==> config.mk <==
export PLATFORM = asap7
export DESIGN_NAME = bin_dec_3to8
export DESIGN_NICKNAME = d
export VERILOG_FILES = /design/src/rtl/bin_dec_3to8.sv
export SDC_FILE = /design/constraint.sdc
export NUM_CORES = 1
export LEC_CHECK = 0
export BUFFER_PORTS_ARGS = -buffer_cell BUFx4_ASAP7_75t_R
export CAP_MARGIN = 20
export CORE_AREA = 1 1 5.1 5.3
export CORNER = WC
export CTS_BUF_LIST = BUFx4_ASAP7_75t_R BUFx8_ASAP7_75t_R
export CTS_CLUSTER_DIAMETER = 25
export DETAILED_ROUTE_END_ITERATION = 10
export DIE_AREA = 0 0 6.1 6.3
export PLACE_DENSITY = 0.5
export SETUP_SLACK_MARGIN = 30.0
export SYNTH_ARGS = -nofsm -noshare
export SYNTH_HDL_FRONTEND = slang
export SYNTH_SLANG_ARGS = --single-unit
==> constraint.sdc <==
# times in ps, capacitances in fF
create_clock -name clk -period 145 [get_ports clk]
set_clock_uncertainty 15 [all_clocks]
set_input_delay 0 -clock clk [delete_from_list [all_inputs] [get_ports clk]]
set_output_delay 0 -clock clk [all_outputs]
set_load 5 [all_outputs]
==> src/rtl/bin_dec_3to8.sv <==
// ---------------------------------------------------------------------------
// bin_dec_3to8
//
// Registered 3-to-8 binary to one-hot decoder. Used as a select/enable
// generator for eight-way fan-out (bank selects, row strobes, demux enables).
// The decode of `in` is captured into a register every clock. Both outputs
// come straight from flops, so they are glitch-free.
//
// Parameters:
//   OUT_ACTIVE_LOW  0: the selected bit is 1 and all other bits are 0.
//                   1: the whole word is inverted (selected bit is 0).
//
// Ports:
//   clk    in   1  rising-edge clock
//   rst    in   1  synchronous active-high reset
//   in     in   3  binary code to decode (0..7)
//   bcode  out  8  registered one-hot decode of in; bit k is active when in == k
//   valid  out  1  high once bcode holds a decode of a sampled input
// ---------------------------------------------------------------------------
module bin_dec_3to8 #(
    parameter bit OUT_ACTIVE_LOW = 1'b0
) (
    input  logic       clk,
    input  logic       rst,
    input  logic [2:0] in,
    output logic [7:0] bcode,
    output logic       valid
);

    // XOR with this mask turns an active-high word into the chosen polarity.
    // It is also the all-inactive value loaded by reset.
    localparam logic [7:0] POLARITY_MASK = {8{OUT_ACTIVE_LOW}};

    logic [7:0] onehot_next;
    logic [7:0] bcode_next;
    logic [7:0] bcode_reg;
    logic       valid_reg;

    // One comparator per output bit. All eight codes are covered, so every
    // input value asserts exactly one bit and no default branch is needed.
    generate
        for (genvar gi = 0; gi < 8; gi++) begin : g_dec
            assign onehot_next[gi] = (in == 3'(gi));
        end
    endgenerate

    assign bcode_next = onehot_next ^ POLARITY_MASK;

    // Reset takes priority over the decode. valid rises on the same edge
    // that loads the first real decode.
    always_ff @(posedge clk) begin
        if (rst) begin
            bcode_reg <= POLARITY_MASK;
            valid_reg <= 1'b0;
        end else begin
            bcode_reg <= bcode_next;
            valid_reg <= 1'b1;
        end
    end

    assign bcode = bcode_reg;
    assign valid = valid_reg;

endmodule

Word-level counts from Yosys, hierarchy flattened
Index checks and enable logic that the tools add are counted.
{"block": "word_totals", "reg_bits": 9, "wordCells": 11, "input_bits": 5}
{"block": "op_classes", "n_reduce_logical": 1, "n_mux": 1, "n_eq_ne": 7}
{"cell": "equality test 3 bit (second input constant)", "n": 4}
{"cell": "equality test 3 x 2 -> 1 bit (second input constant)", "n": 2}
{"cell": "equality test 3 x 1 -> 1 bit (second input constant)", "n": 1}
{"cell": "zero test 3 bit", "n": 1}
{"cell": "2-to-1 mux 1 bit", "n": 1}

Depth between registers and ports, before layout
Gate-level depths: netlist (run 1).
{"block": "depth", "ltp_word": 1, "depth_mapped": 2, "mapped_depth_nobuf": 2}

Worst setup path after synthesis (run 1)
Ideal clock, no wire load.
{"block": "synth_timing", "path_kind": "register to output", "start": "register bcode_reg[0], in the netlist bcode[0]", "end": "output port bcode[0]", "t_arrival_ps": 111.7, "path_buffers": 0, "path_slack_ps": 18.3, "path_stages_with_launch": 2, "required_time_ps": 130.0, "cell_sequence": "DFFHQNx1 -> INVx1"}
{"element": "start: declaration", "line_no": "36", "rtl": "logic [7:0] bcode_reg;"}
{"element": "start signal: assignment", "line_no": "56", "rtl": "bcode_reg <= bcode_next;"}
{"element": "end: declaration", "line_no": "26", "rtl": "output logic [7:0] bcode,"}
No word-level cell between the ends.

Worst setup path after layout (run 1)
{"block": "layout_timing", "start": "register bcode_reg[6], in the netlist bcode[6]", "end": "output port bcode[6]"}
No word-level cell between the ends.

==> results_dict.tcl, run 1 <==
set metrics [dict create \
    fin_crit_sh_pct 142 \
    cp-end-kind "output port" \
    fin_crit_ps 206 \
    relSlewSlack_pct 88.7 \
    drive_gt1_share_pct 78.3 \
    num_vias 319 \
    syn_to_final_growth_pct 99.7 \
    ys_types 9 \
    cts_tree "done" \
    ys.flop_type "DFFHQNx1" \
    synthCells 31 \
    synthTopCellsByCount "11 x INVx1, 9 x DFFHQNx1, 4 x AND4x2" \
    finalSetupViolations 9 \
    drt-total-wl_um 69 \
    die_area_sq_um 38.4 \
    io_pins 14 \
    ys_warn_count 1 \
    tns_ps -546 \
    start_util_pct 25.6 \
    status "finished, violations left" \
    grt_usage_pct 2.58 \
    dp_slack_ps -15.0 \
    cts_root_buf "BUFx4" \
    fin_ws_ps -61.3 \
    arrival_ps 191 \
    htreeDepth 1 \
    cts_buffer_depth 2 \
    cts.sinks 9 \
    crit_fanout 1 \
    synth_top_area_share_pct 62.5 \
    utilization_pct 51.1 \
    via_per_inst 3.54 \
    largest_register_ffs 8 \
    synth.area.top_cells "DFFHQNx1 63%, INVx1 11%, AND4x2 11%" \
    cp-start-kind "flip-flop" \
    io_buffer_count 13 \
    postRouteAntennaNets 0 \
    cap_violations 0 \
    min_path_type "in -> reg" \
    grt_pass1_vias 329 \
    cts.reportedPaths.clkPinSlew_ps 20 \
    violations "negative hold slack, negative setup slack" \
    tightest_slew_ps 36.2 \
    fin_nets 66 \
    fmax_mhz 4850 \
    fin_hold_ws_ps -13.1 \
    dr.first_iter.drc_count 2 \
    syn_area_per_cell_sq_um 0.135 \
    synth_most_common_cell "INVx1" \
    filler_cell_count 82 \
    grt_max_degree 6 \
    synth_seq_cells 9 \
    syn_nets 36 \
    numCtsBuffers 3 \
    p_leak_uw 0.136 \
    maxSlewViolCount 0 \
    std_cell_rows 15 \
    coreArea_sq_um 16.4 \
    antennaDiodeCount 0 \
    vdd_ir_drop_max_v 0.00352 \
    hold_viol 5 \
    drcViolationCount 0 \
    ys_seq_area_share_pct 62.5 \
    powerDensity_nw_per_um2 16500 \
    required_ps 130 \
    drt_pass1_iterations 2 \
    grt_pass1_wl_um 118 \
    critical_path_class "reg -> out" \
    finalNonFillerCells 90 \
    yosys.area.top_type "DFFHQNx1" \
    syn_area_sq_um 4.20 \
    rsz0062_at_grt "yes" \
    async_flop_share_pct 0 \
    dp.cells 79 \
    die_w_um 6.10 \
    wire_per_inst_um 0.767 \
    die_h_um 6.30 \
    overflow 0 \
    hpwl_um 59.3 \
    power.total_uw 139 \
    gp_congestion 0.458 \
    postCtsSetupRepairBufs 0 \
]
[power by group]
group          leakage (uW)  total [uW]  internal, uW  switching (uW)
clock network       0.00660        56.9          38.4            18.5
registers            0.0240        60.4          59.6           0.777
logic                 0.105        21.4          11.9            9.39
total                 0.136         139           110            28.7
[critical path, stage by stage, from the launching register on]
cell and delay [ps]:
DFFHQNx1 80, INVx2 17, BUFx6f 28
[layout by cell type, fill, tap and decap left out]
cell / n
OR4x1: 1
INVx4: 1
BUFx6f: 11
BUFx4: 7
INVx1: 1
INVx2: 11
AND3x1: 1
DFFHQNx1: 9
AND3x2: 2
BUFx2: 8
AND4x2: 4
BUFx3: 3
NOR2x1: 1
[metrics by stage]
stage | cell area [sq um] | hold WS, ps
2_1_floorplan | 4.33 | -25.5
4_1_cts | 8.25 | -13.0
5_1_grt | 8.38 | -11.1
3_5_place_dp | 6.94 | 35.9
6_report | 8.38 | -13.1
3_3_place_gp | 6.94 | 34.8
[cell families after synthesis]
logic type	synth area share, %
buffers and inverters	14.9
DFF	62.5
and+or+nand+nor	22.6
[path summary, 6_finish.rpt]
path	from	end	cells past startpoint
max	bcode[6]$_SDFF_PP0_	bcode[6]	2
min	in[1]	bcode[0]$_SDFF_PP0_	4
[metal layers]
| metal | global-route usage, % | vias up | wire length [um] |
|---|---|---|---|
| M1 | - | 150 | - |
| M2 | 3.07 | 145 | 20 |
| M3 | 5.29 | 18 | 35 |
| M4 | 2.87 | 6 | 12 |
| M5 | 1.52 | 0 | 1 |
| M6 | 0 | 0 | 0 |
| M7 | 0 | - | 0 |
[area by class of cell]
| type | count | area (sq um) | share of cell area (%) |
|---|---|---|---|
| Tap cell | 30 | 0.875 | 10.4 |
| Inverter | 13 | 0.773 | 9.22 |
| Multi-Input combinational cell | 9 | 0.948 | 11.3 |
| Timing Repair Buffer | 25 | 2.76 | 32.9 |
| Sequential cell | 9 | 2.62 | 31.3 |
| Clock buffer | 4 | 0.408 | 4.87 |
[repair_timing]
item,CTS,global route
resized for setup,18,6
setup endpoints to repair,9,17
endpoints found under the hold margin,9,9
cloned,0,0
hold buffers,7,3
pin swaps,0,1
(Power assumes the default switching activity.)
==> run 2: changes to the inputs <==
==> constraint.sdc (replaced) <==
# times in ps, capacitances in fF
create_clock -name clk -period 200 [get_ports clk]
set_clock_uncertainty 15 [all_clocks]
set_input_delay 0 -clock clk [delete_from_list [all_inputs] [get_ports clk]]
set_output_delay 0 -clock clk [all_outputs]
set_load 0.5 [all_outputs]
==> run 2 against run 1 <==
Effect of this change: the flow finishes with violations (negative setup slack); first-iteration DRC count fell by 100%; wire length did not move; clock-buffer cell count did not move; power fell by 30%; flip-flop and latch count did not move; sequential power fell by 28%; critical path depth did not move; clock power fell by 26%; worst setup slack improved by 59 ps; die area did not move; final cell count rose by 1.1%; critical endpoint is now bcode[5]; largest power group unchanged; highest routed layer unchanged.
==> results_dict.tcl, run 2 (synthesis gave the netlist of run 1 again) <==
set metrics [dict create \
    drt-total-wl_um 69 \
    postRouteAntennaNets 0 \
    top_usage_layer "M3" \
    cts_root_buf "BUFx4" \
    grt_pass1_vias 350 \
    finalInstanceArea_sq_um 7.89 \
    grt_pass1_wl_um 129 \
    start_util_pct 25.6 \
    overflow 0 \
    cp-end-kind "output port" \
    die_area_sq_um 38.4 \
    gp_congestion 0.458 \
    die_w_um 6.10 \
    fin_crit_sh_pct 101 \
    io_pins 14 \
    critical-path-slowest-cell "DFFHQNx1" \
    grt_usage_pct 2.71 \
    required_ps 185 \
    tightest_slew_ps 33.8 \
    status "finished, violations left" \
    fin_nets 67 \
    filler_cell_count 80 \
    regArea_sq_um 2.62 \
    drt_pass1_iterations 1 \
    drive_gt1_share_pct 62.3 \
    cp-start-kind "flip-flop" \
    dr.first_iter.drc_count 0 \
    power.total_uw 96.9 \
    use_m2_pct 4.62 \
    finalSetupViolations 4 \
    fin_crit_ps 203 \
    critical_path_class "reg -> out" \
    coreArea_sq_um 16.4 \
    crit_chain "INVx1 -> BUFx4f" \
    cts.sinks 9 \
    vdd_ir_drop_max_v 0.00331 \
    place_area_sq_um 6.40 \
    final_cell_mix "13 x BUFx2, 11 x INVx1, 9 x DFFHQNx1, 9 x BUFx4f, 8 x BUFx4" \
    min_path_type "in -> reg" \
    fin_ws_ps -2.58 \
    num_vias 336 \
    die_h_um 6.30 \
    hold_viol 0 \
    fmax_mhz 4940 \
    htreeDepth 1 \
    grtUsagem3_pct 4.64 \
    io_buffer_count 13 \
    cap_violations 0 \
    hpwl_um 53 \
    numCtsBuffers 3 \
    relSlewSlack_pct 89.4 \
    cts_buffer_depth 2 \
    multi_input_area_sq_um 0.948 \
    crit_fanout 1 \
    postCtsSetupRepairBufs 0 \
    via_per_inst 3.69 \
    layout_commonest_cell "BUFx2" \
    powerDensity_nw_per_um2 12300 \
    violations "negative setup slack" \
    grtUsagem4_pct 2.52 \
    arrival_ps 188 \
    p_leak_uw 0.110 \
    wire_per_inst_um 0.758 \
    syn_to_final_growth_pct 87.8 \
    maxSlewViolCount 0 \
    antennaDiodeCount 0 \
    std_cell_rows 15 \
    cts_tree "done" \
    rsz0062_at_grt "yes" \
    largest_register_ffs 8 \
    cts.reportedPaths.clkPinSlew_ps 22 \
    grt_max_degree 7 \
    slowest_delay_ps 75 \
    drcViolationCount 0 \
]
run 2: worst paths after layout:
check                               start             endpoint  slack [ps]  cells past startpoint
worst min-delay path                in[1]  bcode[3]$_SDFF_PP0_          10                      4
worst max-delay path  bcode[5]$_SDFF_PP0_             bcode[5]          -3                      2
run 2: report_power, final:
group          switching, uW  internal (uW)  total (uW)
clock                   14.3           27.9        42.1
sequential             0.310           43.2        43.5
combinational           4.22           6.89        11.2
total                   18.8           77.9        96.9
run 2: area by class of cell:
type                            instances  area share (%)
Sequential cell                         9            33.3
Timing Repair Buffer                   26            30.5
Multi-Input combinational cell          9            12.0
Tap cell                               30            11.1
Inverter                               13            7.95
Clock buffer                            4            5.18
run 2: metrics by stage:
| step | cells | hold slack [ps] | util, % | TNS [ps] | worst slack [ps] |
|---|---|---|---|---|---|
| after CTS | 91 | 10.0 | 48.1 | -6.91 | -3.31 |
| after floorplan | 31 | -25.5 | - | 0 | 85.4 |
| after global placement | 74 | 15.3 | 39.0 | 0 | 38.4 |
| after global routing | 91 | 10.4 | 48.1 | -54.5 | -9.66 |
| final | 91 | 9.77 | 48.1 | -3.99 | -2.58 |
| after detailed placement | 74 | 15.3 | 39.0 | 0 | 38.3 |
run 2: what timing repair did:
item / 4_1_cts / 5_1_grt
resized for setup: 9 / 0
gates cloned: 0 / 0
hold endpoints to repair: 9 / 0
hold buffers: 13 / 0
endpoints found under the setup margin: 9 / 9
run 2: per-layer routing:
| metal | vias to the layer above | wire, um |
|---|---|---|
| M6 | 0 | 0 |
| M7 | - | 0 |
| M4 | 9 | 9 |
| M5 | 0 | 6 |
| M1 | 152 | - |
| M3 | 24 | 30 |
| M2 | 151 | 23 |
run 2: worst max-delay path, delay by kind of cell, from the launching register on:
family | cells | cell delay [ps]
buffers and inverters | 2 | 46
flip-flops | 1 | 75
==> run 3: changes to the inputs <==
- BUFFER_PORTS_ARGS: -buffer_cell BUFx4_ASAP7_75t_R -> -buffer_cell BUFx2_ASAP7_75t_R
- SETUP_SLACK_MARGIN: 30.0 -> not set
==> run 3 against run 2 <==
Effect of this change: the flow now finishes without violations; sequential share of layout area grew 2.0 points; worst hold slack lost 2.4 ps; non-clock buffer count shrank 1; die area is the same; largest cell class unchanged; highest routed layer unchanged.
==> results_dict.tcl, run 3 (synthesis gave the netlist of run 1 again) <==
set metrics [dict create \
    status "finished clean" \
    finalInstanceArea_sq_um 7.44 \
    largest_register_ffs 8 \
    grt_max_degree 7 \
    drt-total-wl_um 69 \
    cts_root_buf "BUFx4" \
    rsz0062_at_grt "yes" \
    tightest_slew_ps 35.0 \
    critical_path_class "reg -> out" \
    hold_viol 0 \
    critical-path-slowest-cell "DFFHQNx1" \
    die_h_um 6.30 \
    layout_commonest_cell "BUFx2" \
    die_area_sq_um 38.4 \
    p_leak_uw 0.0979 \
    cap_violations 0 \
    place_area_sq_um 6.02 \
    grt_pass1_vias 322 \
    fmax_mhz 5070 \
    fin_ws_ps 2.67 \
    p_comb_share_pct 10.2 \
    tns_ps 0 \
    dr.first_iter.drc_count 4 \
    slowest_delay_ps 74 \
    vdd_ir_drop_max_v 0.00234 \
    min_path_type "in -> reg" \
    htreeDepth 1 \
    grt_usage_pct 2.77 \
    filler_cell_count 91 \
    antennaDiodeCount 0 \
    postRouteAntennaNets 0 \
    powerDensity_nw_per_um2 12800 \
    clockPowerShare_pct 44.1 \
    drcViolationCount 0 \
    final_cell_mix "16 x BUFx2, 11 x INVx1, 9 x DFFHQNx1, 9 x BUFx3" \
    fin_crit_ps 197 \
    fin_crit_sh_pct 98.7 \
    grt_pass1_wl_um 116 \
    routed.top_layer "M5" \
    cp-start-kind "flip-flop" \
    cts_buffer_depth 2 \
    wire_per_inst_um 0.767 \
    seqPwrFrac_pct 45.7 \
    power.switching_uw 18.3 \
    wl_m3_um 28 \
    start_util_pct 25.6 \
    overflow 0 \
    syn_to_final_growth_pct 77.1 \
    cp-end-kind "output port" \
    num_vias 335 \
    cts.sinks 9 \
    drive_gt1_share_pct 61.7 \
    switching_share_pct 19.3 \
    wl_m2_um 20 \
    relSlewSlack_pct 89.1 \
    std_cell_rows 15 \
    die_w_um 6.10 \
    cts.reportedPaths.clkPinSlew_ps 21 \
    crit_chain "INVx1 -> BUFx3" \
    numCtsBuffers 3 \
    via_per_inst 3.72 \
    dp_slack_ps 43.7 \
    io_buffer_count 13 \
    holdPathStages 5 \
    wl_m4_um 11 \
    gp_congestion 0.468 \
    p_int_uw 76.8 \
    io_pins 14 \
    fin_nets 66 \
    maxSlewViolCount 0 \
    required_ps 185 \
    crit_fanout 1 \
    arrival_ps 182 \
    power.total_uw 95.2 \
    drt_pass1_iterations 2 \
    coreArea_sq_um 16.4 \
    hpwl_um 51.7 \
    finalSetupViolations 0 \
    cts_tree "done" \
]
## run 3: changes by cell type in the layout (fill, tap and decap cells not counted)
cell and change:
BUFx3 +9, BUFx2 +3, BUFx4 -4, BUFx4f -9
## run 3: power by group through the flow
stage | clock (uW) | combinational [uW] | sequential, uW
detailed placement | 0 | 6.51 | 44.9
global placement | 0 | 6.58 | 44.9
finish | 42.0 | 9.69 | 43.5
global route | 43.8 | 10.3 | 43.6
CTS | 42.2 | 9.34 | 43.6
floorplan | 0 | 2.71 | 44.8
## run 3: layer usage
layer	up-vias	track usage, %
M1	150	-
M2	153	3.68
M3	19	3.99
M4	13	2.41
M5	0	4.13
M6	0	0
M7	-	0
## run 3: worst paths after layout
path / startpoint / endpoint
worst max-delay path: bcode[5]$_SDFF_PP0_ / bcode[5]
worst min-delay path: rst / bcode[7]$_SDFF_PP0_
## run 3: worst max-delay path, delay by kind of cell (launching register included)
family	cells	cell delay, ps
buffers and inverters	2	42
DFF	1	74
## run 3: layout make-up
| type | count | area, sq um | area share (%) |
|---|---|---|---|
| inverters | 13 | 0.627 | 8.43 |
| well taps | 30 | 0.875 | 11.8 |
| clock buffers | 4 | 0.408 | 5.49 |
| multi-input cells | 9 | 0.948 | 12.7 |
| flip-flops and latches | 9 | 2.62 | 35.3 |
| repair buffers | 25 | 1.95 | 26.3 |
## run 3: through the flow
stage,util (%),instances,hold slack [ps]
floorplan,-,31,-25.5
global placement,36.7,74,12.6
detailed placement,36.7,74,12.1
CTS,44.6,90,7.98
global route,45.3,90,9.16
finish,45.3,90,7.41
## run 3: repair_timing
| action | 4_1_cts | 5_1_grt |
|---|---|---|
| gates resized for setup | 1 | 8 |
| setup endpoints to repair | 1 | 9 |
| hold buffers | 12 | 0 |
| endpoints found under the hold margin | 9 | 0 |
| setup buffers | 0 | 0 |
